==> src/rtl/id_stage_sequencer.sv <==
// IF/ID boundary register: holds one fetched instruction, classifies its immediate format and stalls on load-use hazards.
// Optional build macro ILLEGAL_OPCODE_EN enables id_illegal; when it is not defined, id_illegal is tied to 0.
module id_stage_sequencer #(
  parameter int          XLEN      = 64,
  parameter logic [2:0]  RESET_SEL = 3'd3
) (
  input  logic            clk,
  input  logic            reset,
  input  logic            if_valid,
  output logic            if_ready,
  input  logic [31:0]     if_instr,
  input  logic [XLEN-1:0] if_pc,
  input  logic            flush,
  input  logic            ex_ready,
  input  logic            ex_is_load,
  input  logic [4:0]      ex_rd,
  output logic            id_valid,
  output logic [31:0]     id_instr,
  output logic [XLEN-1:0] id_pc,
  output logic [4:0]      id_rs1,
  output logic [4:0]      id_rs2,
  output logic [2:0]      imm_sel,
  output logic            id_illegal,
  output logic            seq_state
);

  typedef enum logic {EMPTY = 1'b0, FULL = 1'b1} state_t;

  state_t            state_q, state_d;
  logic [31:0]       instr_q;
  logic [XLEN-1:0]   pc_q;
  logic [2:0]        sel_dec;
  logic              known_op;
  logic              uses_rs1, uses_rs2;
  logic              hazard, out_fire, in_fire;

  // Immediate format decode of the held opcode; unknown opcodes fall back to R/none.
  always_comb begin
    sel_dec  = 3'd3;
    known_op = 1'b1;
    case (instr_q[6:0])
      7'b0000011, 7'b0010011, 7'b0011011, 7'b1100111, 7'b1110011: sel_dec = 3'd0;
      7'b0110111, 7'b0010111: sel_dec = 3'd1;
      7'b0100011:             sel_dec = 3'd2;
      7'b0110011, 7'b0111011: sel_dec = 3'd3;
      7'b1100011:             sel_dec = 3'd4;
      7'b1101111:             sel_dec = 3'd5;
      default:                known_op = 1'b0;
    endcase
  end

  assign uses_rs1 = (sel_dec == 3'd0) || (sel_dec == 3'd2) || (sel_dec == 3'd3) || (sel_dec == 3'd4);
  assign uses_rs2 = (sel_dec == 3'd2) || (sel_dec == 3'd3) || (sel_dec == 3'd4);

  assign id_rs1 = instr_q[19:15];
  assign id_rs2 = instr_q[24:20];

  assign hazard = (state_q == FULL) && ex_is_load && (ex_rd != 5'd0) &&
                  ((uses_rs1 && (ex_rd == id_rs1)) || (uses_rs2 && (ex_rd == id_rs2)));

  // Handshake: a transfer happens on a rising edge where valid and ready are both high;
  // valid never depends on ready, and ready upstream is granted only when the slot empties this cycle.
  assign id_valid = (state_q == FULL) && !hazard;
  assign out_fire = id_valid && ex_ready;
  assign if_ready = !flush && ((state_q == EMPTY) || out_fire);
  assign in_fire  = if_valid && if_ready;

  always_comb begin
    state_d = state_q;
    if (flush)         state_d = EMPTY;
    else if (in_fire)  state_d = FULL;
    else if (out_fire) state_d = EMPTY;
  end

  always_ff @(posedge clk or posedge reset) begin
    if (reset) begin
      state_q <= EMPTY;
      instr_q <= 32'd0;
      pc_q    <= '0;
    end else begin
      state_q <= state_d;
      if (in_fire) begin
        instr_q <= if_instr;
        pc_q    <= if_pc;
      end
    end
  end

  assign id_instr  = instr_q;
  assign id_pc     = pc_q;
  assign imm_sel   = (state_q == FULL) ? sel_dec : RESET_SEL;
  assign seq_state = (state_q == FULL);

`ifdef ILLEGAL_OPCODE_EN
  assign id_illegal = (state_q == FULL) && !known_op;
`else
  logic unused_known;
  assign unused_known = known_op;
  assign id_illegal   = 1'b0;
`endif

endmodule

==> config.mk <==
export PLATFORM = asap7
export DESIGN_NAME = id_stage_sequencer
export DESIGN_NICKNAME = d
export VERILOG_FILES = /design/src/rtl/id_stage_sequencer.sv
export SDC_FILE = /design/constraint.sdc
export NUM_CORES = 1
export LEC_CHECK = 0
export ABC_AREA = 1
export BUFFER_PORTS_ARGS = -buffer_cell BUFx4_ASAP7_75t_R
export CAP_MARGIN = 0
export CORE_MARGIN = 1
export CORE_UTILIZATION = 45
export CORNER = TC
export CTS_CLUSTER_SIZE = 8
export DETAILED_ROUTE_END_ITERATION = 10
export GPL_TIMING_DRIVEN = 0
export PLACE_DENSITY = 0.79
export SLEW_MARGIN = 20
export SYNTH_ARGS = -nofsm -noshare
export SYNTH_HDL_FRONTEND = slang
export SYNTH_SLANG_ARGS = --single-unit
==> constraint.sdc <==
# times in ps, capacitances in fF
create_clock -name clk -period 625 [get_ports clk]
set_input_delay 93.75 -clock clk [delete_from_list [all_inputs] [get_ports clk]]
set_output_delay 93.75 -clock clk [all_outputs]
set_load 3 [all_outputs]
---- After elaboration in Yosys (flattened, before gate mapping) ----
Index checks and enable logic that the tools add are counted.
operators by class
  equal/unequal tests ..................... 15
  mux-type cells .......................... 5
  bitwise logic cells ..................... 1
  reductions and logical operators ........ 23
operator list
  kind                  number
  $eq A7 B7 Y1 const B  4
  $eq A7 B5 Y1 const B  3
  $pmux W3 S5           1
  $eq A7 B6 Y1 const B  2
  $eq A5 B5 Y1          2
  $logic_and A1 B1 Y1   9
  $eq A7 B2 Y1 const B  1
  $logic_or A1 B1 Y1    7
  $eq A3 B2 Y1 const B  2
  $reduce_bool A5 Y1    1
  $reduce_or A5 Y1      1
  $eq A3 B3 Y1 const B  1
  $logic_not A3 Y1      1
  $mux W1               3
  $mux W3               1
  $reduce_bool A3 Y1    1
  $logic_not A1 Y1      2
  $reduce_or A2 Y1      1
  $not A1 Y1            1
word-level totals
  bits in registers ....................... 97
  output and inout bits ................... 113

---- Depth between registers and ports, before layout ----
Gate-level depths: netlist of run 1.
  word-level depth ........................ 18
  mapped depth ............................ 14
  gate-level depth less buffers ........... 12

---- Worst setup path after synthesis of run 1 ----
OpenSTA, ideal clock, no wires.
  kind .................................... flip-flop to output port
  start ................................... register instr_q[4], in the netlist id_instr[4]
  end ..................................... output port if_ready
  arrival time ............................ 272.2 ps
  slack ................................... 259.1 ps
  stages on the path, launching flop included .. 12
  path through ............................ DFFASRHQNx1 INVx4 NOR2x2 NAND2x1 NOR2x1 NOR2x1 AOI21x1 NOR2x1 OAI21x1 AOI21x1 BUFx3 BUFx3
on the way
  longest elaborated chain between the ends .. 15
  elaborated cells between the ends (all ways) .. 31
  classes of those cells .................. eq/ne: 13; mux: 1; reduce/logical: 17
ends and longest elaborated chain
  item                                                  RTL line  source
  start: declaration                                    30        logic [31:0] instr_q;
  start signal: assignment                              83        instr_q <= if_instr;
  $eq A7 B2 Y1 (tied with other cells)                  41        case (instr_q[6:0])
  $reduce_or A5 Y1 or $reduce_or A2 Y1 (tied branches)  --
  $pmux W3 S5 *                                         41
  $eq A3 B2 Y1 or $logic_not A3 Y1 (tied branches)      52, 53
  $logic_or A1 B1 Y1 (3 in series)                      52        assign uses_rs1 = (sel_dec == 3'd0) || (sel_dec == 3'd2) || (sel_dec == 3'd3) || (sel_dec == 3'd4);
  $logic_and A1 B1 Y1                                   59        ((uses_rs1 && (ex_rd == id_rs1)) || (uses_rs2 && (ex_rd == id_rs2)));
  $logic_or A1 B1 Y1 *                                  59
  $logic_and A1 B1 Y1 *                                 58        assign hazard = (state_q == FULL) && ex_is_load && (ex_rd != 5'd0) &&
  $logic_not A1 Y1 *                                    63        assign id_valid = (state_q == FULL) && !hazard;
  $logic_and A1 B1 Y1 *                                 63
  $logic_and A1 B1 Y1 *                                 64        assign out_fire = id_valid && ex_ready;
  $logic_or A1 B1 Y1 *                                  65        assign if_ready = !flush && ((state_q == EMPTY) || out_fire);
  $logic_and A1 B1 Y1 *                                 65
  end: declaration                                      10        output logic if_ready,
Every way passes the cells marked *; elsewhere a longest branch is shown, timed or not.

---- Final worst setup path of run 1 ----
Same ends and word-level chain as after synthesis.

==> flow_summary.yaml, run 1 <==
run_status:
  status: "finished, final reports clean"
cts:
  path_clk_slew_ps: 30
  htreeDepth: 3
  clockBufferDepth: 2
  cts_buffers: 9
  cts_setup_buffers: 0
  cts.sinks: 97
  hold_buffers: 0
  cts-root-buf: "BUFx4"
  ctsResizeCount: 0
  cts_tree: "done"
  clk_latency_ps: 66
critical_path:
  crit_fanout: 10
  critPathArrivalTime_ps: 404
  cp-start-kind: "flop"
  crit_type: "flop to primary output"
  cp-end-kind: "primary output"
  slowest_stage: "DFFASRHQNx1"
  cp-startpoint: "id_instr[4]$_DFFE_PP0P_"
  crit_chain: "INVx4 > NOR2x2 > NAND2x2 > AOI21x1 > NOR2x1 > AOI21x1 > NOR2x1 > OAI21x1 > AOI21x1 > BUFx3 > BUFx3 > BUFx4"
  cp.required_ps: 531
  crit_path_frequent_cell: "AOI21x1"
  critPathMaxStageDelay_ps: 78
  timing.rr.start: "id_instr[4]$_DFFE_PP0P_"
final_layout:
  area.growth.synth_to_final_pct: 34.85
  drive_above_1_share_pct: 37.50
  antenna_cells: 0
  multi_input_area_um2: 44.69
  layout.area.seq_um2: 36.77
  mostFrequentLayoutCell: "BUFx4"
  fillers: 1098
  final_cell_mix: "227 x BUFx4, 105 x OAI21x1, 103 x INVx1"
  finalNetCount: 1046
floorplanning:
  rows: 52
  initial_utilization_pct: 45.93
  die_y_um: 16.29
  num_io_pins: 220
  coreArea_um2: 200.2
  dieArea_um2: 265.4
  die_width_um: 16.29
sta:
  finalHoldViolCount: 0
  setup_viol: 0
  setup_tns_ps: 0
  slew_violations: 0
  skew_ps: 5.246
  grt_setup_unrepaired: "false"
  max_freq_ghz: 2.008
  post-route-period-util_pct: 79.69
  worstMarginPinSlew_ps: 75.83
  maxSlewHeadroom_pct: 76.30
  period_minus_slack_ps: 498.1
  hold_slack_ps: 34.12
global_route:
  grt_max_degree: 47
  grt_pass1_wl_mm: 3.162
  gr-total-overflow: 0
  grt_pass1_vias: 6334
  grt_use_total_pct: 9.305
power_and_ir_drop:
  powerDensity_mw_per_mm2: 4525
  leakagePower_nw: 85.79
  vdd_drop_max_mv: 1.501
logic_synthesis:
  synth_compound_area_share_pct: 14.69
  ys_seq_area_share_pct: 40.00
  ys_ff_latch: 97
  yosys.area_share.simple_pct: 32.18
  synthesis.area_um2: 91.93
  yosys.cell_types.count: 27
  synth_xor_area_share_pct: 1.745
  ys_warn_count: 1
  synth-async-reset-ratio_pct: 100.0
  yosys.area_share.adder_pct: 0
  synth_comb_area_leader: "simple AND/OR/NAND/NOR gates"
  syn_avg_cell_area_um2: 0.1500
  synth_cells: 613
  ys.flop_type: "DFFASRHQNx1"
placed_design:
  place_hpwl_mm: 1.582
  port_buffers: 217
  gp_congestion: 0.5477
route:
  dr.pass1.iters: 3
  final_antenna_net_count: 0
  routedWlPerCell_um: 1.883
  drt_iter0_drc: 138
  wl_mm: 1.973
  vias: 6311
  route.detailed.drc: 0
  routed_via_density: 6.022
job:
  maxCapViolCount: 0
worst_hold_path:
  hold_path_class: "input pin to async pin"
==> flip-flops by register name, indices dropped and copies added (netlist names) <==
| register | flops |
|---|---|
| id_instr | 32 |
| id_pc | 64 |
| seq_state | 1 |
==> routing by layer <==
metal,up-vias,wire (um),track usage [%]
M1,2450,-,-
M2,3381,656,18.94
M3,360,918,17.87
M4,120,270,5.342
M5,0,128,3.800
M6,0,0,0
M7,-,0,0
==> layout make-up <==
class	instances	area share (%)
multi-input cells	350	36.05
repair buffers	219	18.57
tie cells	98	3.458
clock inverters	3	0.2117
plain buffers	55	4.422
well taps	104	2.446
flip-flops and latches	97	29.66
inverters	109	3.987
clock buffers	13	1.188
==> cell families after synthesis <==
group,after synthesis
AOI/OAI and AO/OA,116
xor gates and xnor gates,10
and+or+nand+nor,224
DFF,97
other,2
buffers and inverters,164
==> worst max-delay path, delay by kind of cell, from the launching register on <==
| kind | cells | cell delay (ps) |
|---|---|---|
| AO/OA/AOI/OAI | 4 | 56 |
| buffers and inverters | 4 | 134 |
| flip-flops | 1 | 78 |
| AND/OR/NAND/NOR | 4 | 67 |
==> path summary, 6_finish.rpt <==
kind / cells past startpoint / slack [ps] / to
max: 12 / 127 / if_ready
min: 2 / 34 / id_pc[16]$_DFFE_PP0P_
max reg2reg: 13 / 246 / id_pc[56]$_DFFE_PP0P_
min reg2reg: 3 / 64 / id_pc[49]$_DFFE_PP0P_
max in group asynchronous: 3 / 511 / id_instr[7]$_DFFE_PP0P_
min in group clk: 2 / 41 / seq_state$_DFFE_PP0P_
==> per-stage QoR <==
stage / cell area, um^2 / cells / setup WS (ps) / utilization (%) / power (mW)
after floorplan: 96.13 / 709 / 259.1 / - / 0.3670
after global placement: 121.3 / 1030 / 164.9 / 60.61 / 0.4570
after detailed placement: 122.2 / 1032 / 178.8 / 61.07 / 0.4603
after CTS: 124.0 / 1048 / 125.0 / 61.93 / 0.5667
after global routing: 124.0 / 1048 / 111.3 / 61.93 / 0.5825
final: 124.0 / 1048 / 126.9 / 61.93 / 0.5609
==> synth_stat cells, types with 2 or more instances <==
master	number	area share [%]
DFFASRHQNx1	97	40
INVx2	3	0.19
NOR2x2	3	0.48
INVx1	104	4.9
BUFx6f	5	0.79
XOR2x2	4	0.70
OAI21x1	105	13
NAND2x1	63	6.0
NAND3x1	98	17
BUFx3	9	0.86
NAND2x2	43	6.8
INVx4	2	0.19
AOI21x1	10	1.3
XNOR2x2	6	1.0
NOR2x1	11	1.0
BUFx2	35	2.8
BUFx12f	5	1.4
==> power breakdown <==
group          switching (mW)  internal [mW]  leakage (nW)  total, mW
clock network          0.0627         0.0450          2.13      0.108
logic                   0.145          0.116          67.2      0.261
registers              0.0113          0.181          16.5      0.192
total                   0.219          0.341          85.8      0.561
Note: power is estimated with default switching activity, not from simulation.
==> run 2: changes to the inputs <==
Settings changed: PLACE_DENSITY 0.79 to 0.82.
Clock period 625 ps to 410 ps, I/O delays scaled along.
==> run 2 against run 1 <==
Against the previous run:
- die area stayed put
- flip-flop and latch count stayed put
- critical path depth is 1 lower
- setup slack worse by 110 ps
- worst hold slack worse by 29 ps
- routed wire length is 2.7% higher
- utilization is 0.54 points higher
- count of clock-buffer cells in the layout is 1 lower
- critical path type unchanged
==> flow_summary.yaml, run 2 (synthesis gave the netlist of run 1 again) <==
run_status:
  status: "finished, final reports clean"
cts:
  cts_tree: "done"
  htreeDepth: 3
  clockBufferDepth: 2
  cts-root-buf: "BUFx4"
  cts_buffers: 9
  clk_latency_ps: 67
  path_clk_slew_ps: 31
  cts.sinks: 97
power_and_ir_drop:
  vdd_drop_max_mv: 2.076
  intPower_mw: 0.5239
  seq_power_share_pct: 33.7
  powerDensity_mw_per_mm2: 6908
  report.power.total_mw: 0.8638
  power.share.clock_pct: 19.0
  power_switching_mw: 0.3398
  power_frac_comb_pct: 47.3
  sw_frac_of_total_pct: 39.33
  leakagePower_nw: 87.31
route:
  vias: 6431
  wl_mm: 2.026
  final_antenna_net_count: 0
  dr.pass1.iters: 3
  routedWlPerCell_um: 1.919
  routed_via_density: 6.090
  drt_iter0_drc: 165
  route.detailed.drc: 0
critical_path:
  cp-start-kind: "flop"
  timing.rr.start: "id_instr[2]$_DFFE_PP0P_"
  critPathArrivalTime_ps: 333
  rrSetupSlack_ps: 32
  cp-startpoint: "id_instr[2]$_DFFE_PP0P_"
  crit_fanout: 7
  cp-end-kind: "primary output"
  cp.required_ps: 349
  r2r-end: "id_instr[25]$_DFFE_PP0P_"
  crit_type: "flop to primary output"
  cp-endpoint: "if_ready"
  r2r.worst_path.cells: 15
floorplanning:
  coreArea_um2: 200.2
  rows: 52
  initial_utilization_pct: 45.93
  dieArea_um2: 265.4
  die_y_um: 16.29
  die_width_um: 16.29
  num_io_pins: 220
global_route:
  grt_max_degree: 43
  grt_use_total_pct: 9.490
  grt_pass1_wl_mm: 3.213
  gr-total-overflow: 0
  grt_pass1_vias: 6338
final_layout:
  drive_above_1_share_pct: 38.34
  largest_reg_flops: 64
  fin_cells: 1056
  mostFrequentLayoutCell: "BUFx4"
  finalNetCount: 1055
  antenna_cells: 0
  final_cell_mix: "227 x BUFx4, 105 x OAI21x1, 103 x INVx1"
  area.growth.synth_to_final_pct: 36.02
sta:
  worstMarginPinSlew_ps: 88.35
  period_minus_slack_ps: 394.2
  slew_violations: 0
  setup_tns_ps: 0
  hold_slack_ps: 5.281
  grt_setup_unrepaired: "false"
  post-route-period-util_pct: 96.15
  max_freq_ghz: 2.537
  finalHoldViolCount: 0
  maxSlewHeadroom_pct: 72.39
  skew_ps: 5.420
  setup_viol: 0
placed_design:
  place_hpwl_mm: 1.584
  gp_congestion: 0.5548
  port_buffers: 217
  dp.cells: 1032
job:
  maxCapViolCount: 0
worst_hold_path:
  hold_path_class: "input pin to async pin"
[run 2: cell types whose count changed in the layout (fill, tap and decap cells not counted), sizes merged]
cell,before,now
BUF,287,295
[run 2: final cells by class]
type	instances	area [um^2]
timing repair buffer	229	24.01
buffer	54	5.453
clock buffer	12	1.400
inverter	109	4.943
multi-input combinational	350	44.86
clock inverter	3	0.2770
sequential	97	36.77
tap	104	3.033
tie	98	4.287
fill	1027	75.12
[run 2: metal layers]
layer | global-route usage [%] | vias to the layer above | routed length (um)
M7 | 0 | - | 0
M3 | 17.92 | 409 | 932
M1 | - | 2467 | -
M5 | 3.677 | 2 | 117
M6 | 0 | 0 | 0
M2 | 20.43 | 3435 | 708
M4 | 4.851 | 118 | 267
[run 2: worst max-delay path: stages (launching register included)]
cell and delay [ps]:
DFFASRHQNx1 63, BUFx6f 26, AND2x4 25, NAND2x2 12, AOI21x1 18, NOR2x1 15, AOI21x1 14, NOR2x1 13
OAI21x1 15, AOI21x1 13, BUFx6f 21, BUFx4 27
[run 2: worst min path at each step]
stage                                      from               endpoint  slack (ps)  depth (start not counted)
after floorplan                           flush  seq_state$_DFFE_PP0P_          56                          1
after global placement    id_pc[50]$_DFFE_PP0P_  id_pc[50]$_DFFE_PP0P_          66                          3
after detailed placement  id_pc[10]$_DFFE_PP0P_  id_pc[10]$_DFFE_PP0P_          66                          3
after CTS                                 reset   id_pc[7]$_DFFE_PP0P_           3                          2
after global routing                      reset   id_pc[7]$_DFFE_PP0P_         0.8                          2
final                                     reset  id_pc[19]$_DFFE_PP0P_           5                          2
[run 2: power by group through the flow]
stage	logic, mW	registers [mW]	clock network, mW
2_1_floorplan	0.260	0.299	0
6_report	0.408	0.291	0.165
3_3_place_gp	0.396	0.300	0
3_5_place_dp	0.402	0.300	0
5_1_grt	0.427	0.293	0.175
4_1_cts	0.408	0.292	0.167
[run 2: timing repair]
item | 4_1_cts | 5_1_grt
setup buffers | 6 | 4
hold endpoints to repair | 0 | 0
setup endpoints to repair | 1 | 1
pin swaps | 0 | 1
hold buffers | 0 | 0
resized for setup | 3 | 3
[run 2: stage by stage]
stage               setup slack [ps]  util (%)  area [um^2]
finish                         15.79     62.47        125.0
detailed placement             21.18     61.07        122.2
global placement              -18.40     60.61        121.3
floorplan                      61.92         -        96.13
global route                  0.2532     62.47        125.0
CTS                            8.230     62.21        124.5
==> run 3: changes to the inputs <==
==> constraint.sdc (replaced) <==
# times in ps, capacitances in fF
create_clock -name clk -period 410 [get_ports clk]
set_input_delay 82 -clock clk [delete_from_list [all_inputs] [get_ports clk]]
set_output_delay 82 -clock clk [all_outputs]
set_load 3 [all_outputs]
==> run 3 against run 2 <==
Against the previous run:
- global-route usage about the same
- final area is 0.52% higher
- count of clock-buffer cells in the layout stayed put
- flip-flop and latch count unchanged
- worst hold slack improved by 20 ps
- power up 0.28%
- clock power is essentially flat
- sequential power about the same
- via count increased by 0.59%
- utilization grew 0.33 points
==> flow_summary.yaml, run 3 (synthesis gave the netlist of run 1 again) <==
critical_path:
  crit_path_frequent_cell: "AOI21x1"
  critPathBufInv: 2
  critPathArrivalTime_ps: 317
  crit_fanout: 4
  cp-start-kind: "flop"
  crit_type: "flop to primary output"
  slowest_stage: "DFFASRHQNx1"
  cp.required_ps: 328
  critPathMaxStageDelay_ps: 76
  cp-end-kind: "primary output"
  crit_chain: "INVx4 > NOR2x2 > NAND2x2 > NOR2x1 > AOI21x1 > NAND2x1 > OAI21x1 > AOI21x1 > BUFx6f"
  critPathTopFamily: "flip-flops"
placed_design:
  port_buffers: 217
  gp_congestion: 0.5548
  dp.cells: 1032
  place_hpwl_mm: 1.584
  pre_cts_ws_ps: -13.35
route:
  vias: 6469
  dr.pass1.iters: 4
  drt_iter0_drc: 163
  routed_via_density: 6.091
  wl_mm: 2.038
  final_antenna_net_count: 0
  routedWlPerCell_um: 1.919
  route.detailed.drc: 0
final_layout:
  drive_above_1_share_pct: 38.83
  largest_reg_flops: 64
  antenna_cells: 0
  fillers: 1015
  mostFrequentLayoutCell: "BUFx4"
  finalNetCount: 1061
  fin_cells: 1062
  final_cell_mix: "225 x BUFx4, 105 x OAI21x1, 103 x INVx1"
  area.growth.synth_to_final_pct: 36.73
cts:
  htreeDepth: 3
  clockBufferDepth: 2
  path_clk_slew_ps: 30
  hold_buffers: 0
  cts-root-buf: "BUFx4"
  cts_buffers: 9
  cts.sinks: 97
  cts_tree: "done"
  clk_latency_ps: 67
sta:
  slew_violations: 0
  max_freq_ghz: 2.504
  finalHoldViolCount: 0
  finalWorstSetupSlack_ps: 10.59
  setup_viol: 0
  worstMarginPinSlew_ps: 89.21
  post-route-period-util_pct: 97.42
  grt_setup_unrepaired: "true"
  hold_slack_ps: 25.62
  skew_ps: 5.683
  setup_tns_ps: 0
  period_minus_slack_ps: 399.4
  maxSlewHeadroom_pct: 72.12
job:
  maxCapViolCount: 0
power_and_ir_drop:
  vdd_drop_max_mv: 2.079
  sw_frac_of_total_pct: 39.31
  report.power.total_mw: 0.8662
  intPower_mw: 0.5256
  power_switching_mw: 0.3405
  power_frac_comb_pct: 47.4
  leakagePower_nw: 88.58
  power.share.clock_pct: 19.0
  seq_power_share_pct: 33.7
  powerDensity_mw_per_mm2: 6891
global_route:
  grt_pass1_vias: 6366
  grt_pass1_wl_mm: 3.227
  gr-total-overflow: 0
  grt_max_degree: 43
  grt_use_total_pct: 9.529
run_status:
  status: "finished, final reports clean"
floorplanning:
  die_width_um: 16.29
  num_io_pins: 220
  die_y_um: 16.29
  coreArea_um2: 200.2
  initial_utilization_pct: 45.93
  dieArea_um2: 265.4
  rows: 52
worst_hold_path:
  hold_path_class: "input pin to async pin"
## run 3: metal layers
metal	vias to the layer above	routed length, um	global-route usage, %
M1	2478	-	-
M2	3456	699	20.32
M3	416	940	18.24
M4	117	283	4.851
M5	2	113	3.600
M6	0	0	0
M7	-	0	0
## run 3: layout make-up
cell class	instances	area [um^2]	share of cell area [%]
Sequential cell	97	36.77	29.25
Tie cell	98	4.287	3.410
Tap cell	104	3.033	2.413
Multi-Input combinational cell	350	44.99	35.80
Timing Repair Buffer	236	24.68	19.64
Clock buffer	12	1.400	1.114
Buffer	53	5.307	4.222
Inverter	109	4.943	3.932
Clock inverter	3	0.2770	0.2204
## run 3: repair_timing
item                       CTS  global route
setup buffers               12             5
gates resized for setup      6             4
setup endpoints to repair    2            48
pin swaps                    5             6
## run 3: worst paths after layout
kind | startpoint | endpoint | slack [ps] | cells past startpoint
worst max-delay path | id_instr[4]$_DFFE_PP0P_ | if_ready | 11 | 9
worst min-delay path | reset | id_pc[7]$_DFFE_PP0P_ | 26 | 2
worst max register to register | id_instr[4]$_DFFE_PP0P_ | id_instr[25]$_DFFE_PP0P_ | 14 | 14
worst min register to register | id_pc[37]$_DFFE_PP0P_ | id_pc[37]$_DFFE_PP0P_ | 65 | 3
max in group asynchronous | reset | id_instr[5]$_DFFE_PP0P_ | 302 | 3
min in group clk | flush | seq_state$_DFFE_PP0P_ | 29 | 2
## run 3: power groups by stage
stage               registers [mW]  logic [mW]  clock network (mW)
floorplan                    0.299       0.260                   0
global placement             0.300       0.396                   0
detailed placement           0.300       0.402                   0
CTS                          0.292       0.412               0.167
global route                 0.294       0.429               0.175
finish                       0.292       0.410               0.164
## run 3: metrics by stage
step | area (um^2) | utilization (%)
after floorplan | 96.13 | -
after global placement | 121.3 | 60.61
after detailed placement | 122.2 | 61.07
after CTS | 125.2 | 62.54
after global routing | 125.7 | 62.80
final | 125.7 | 62.80
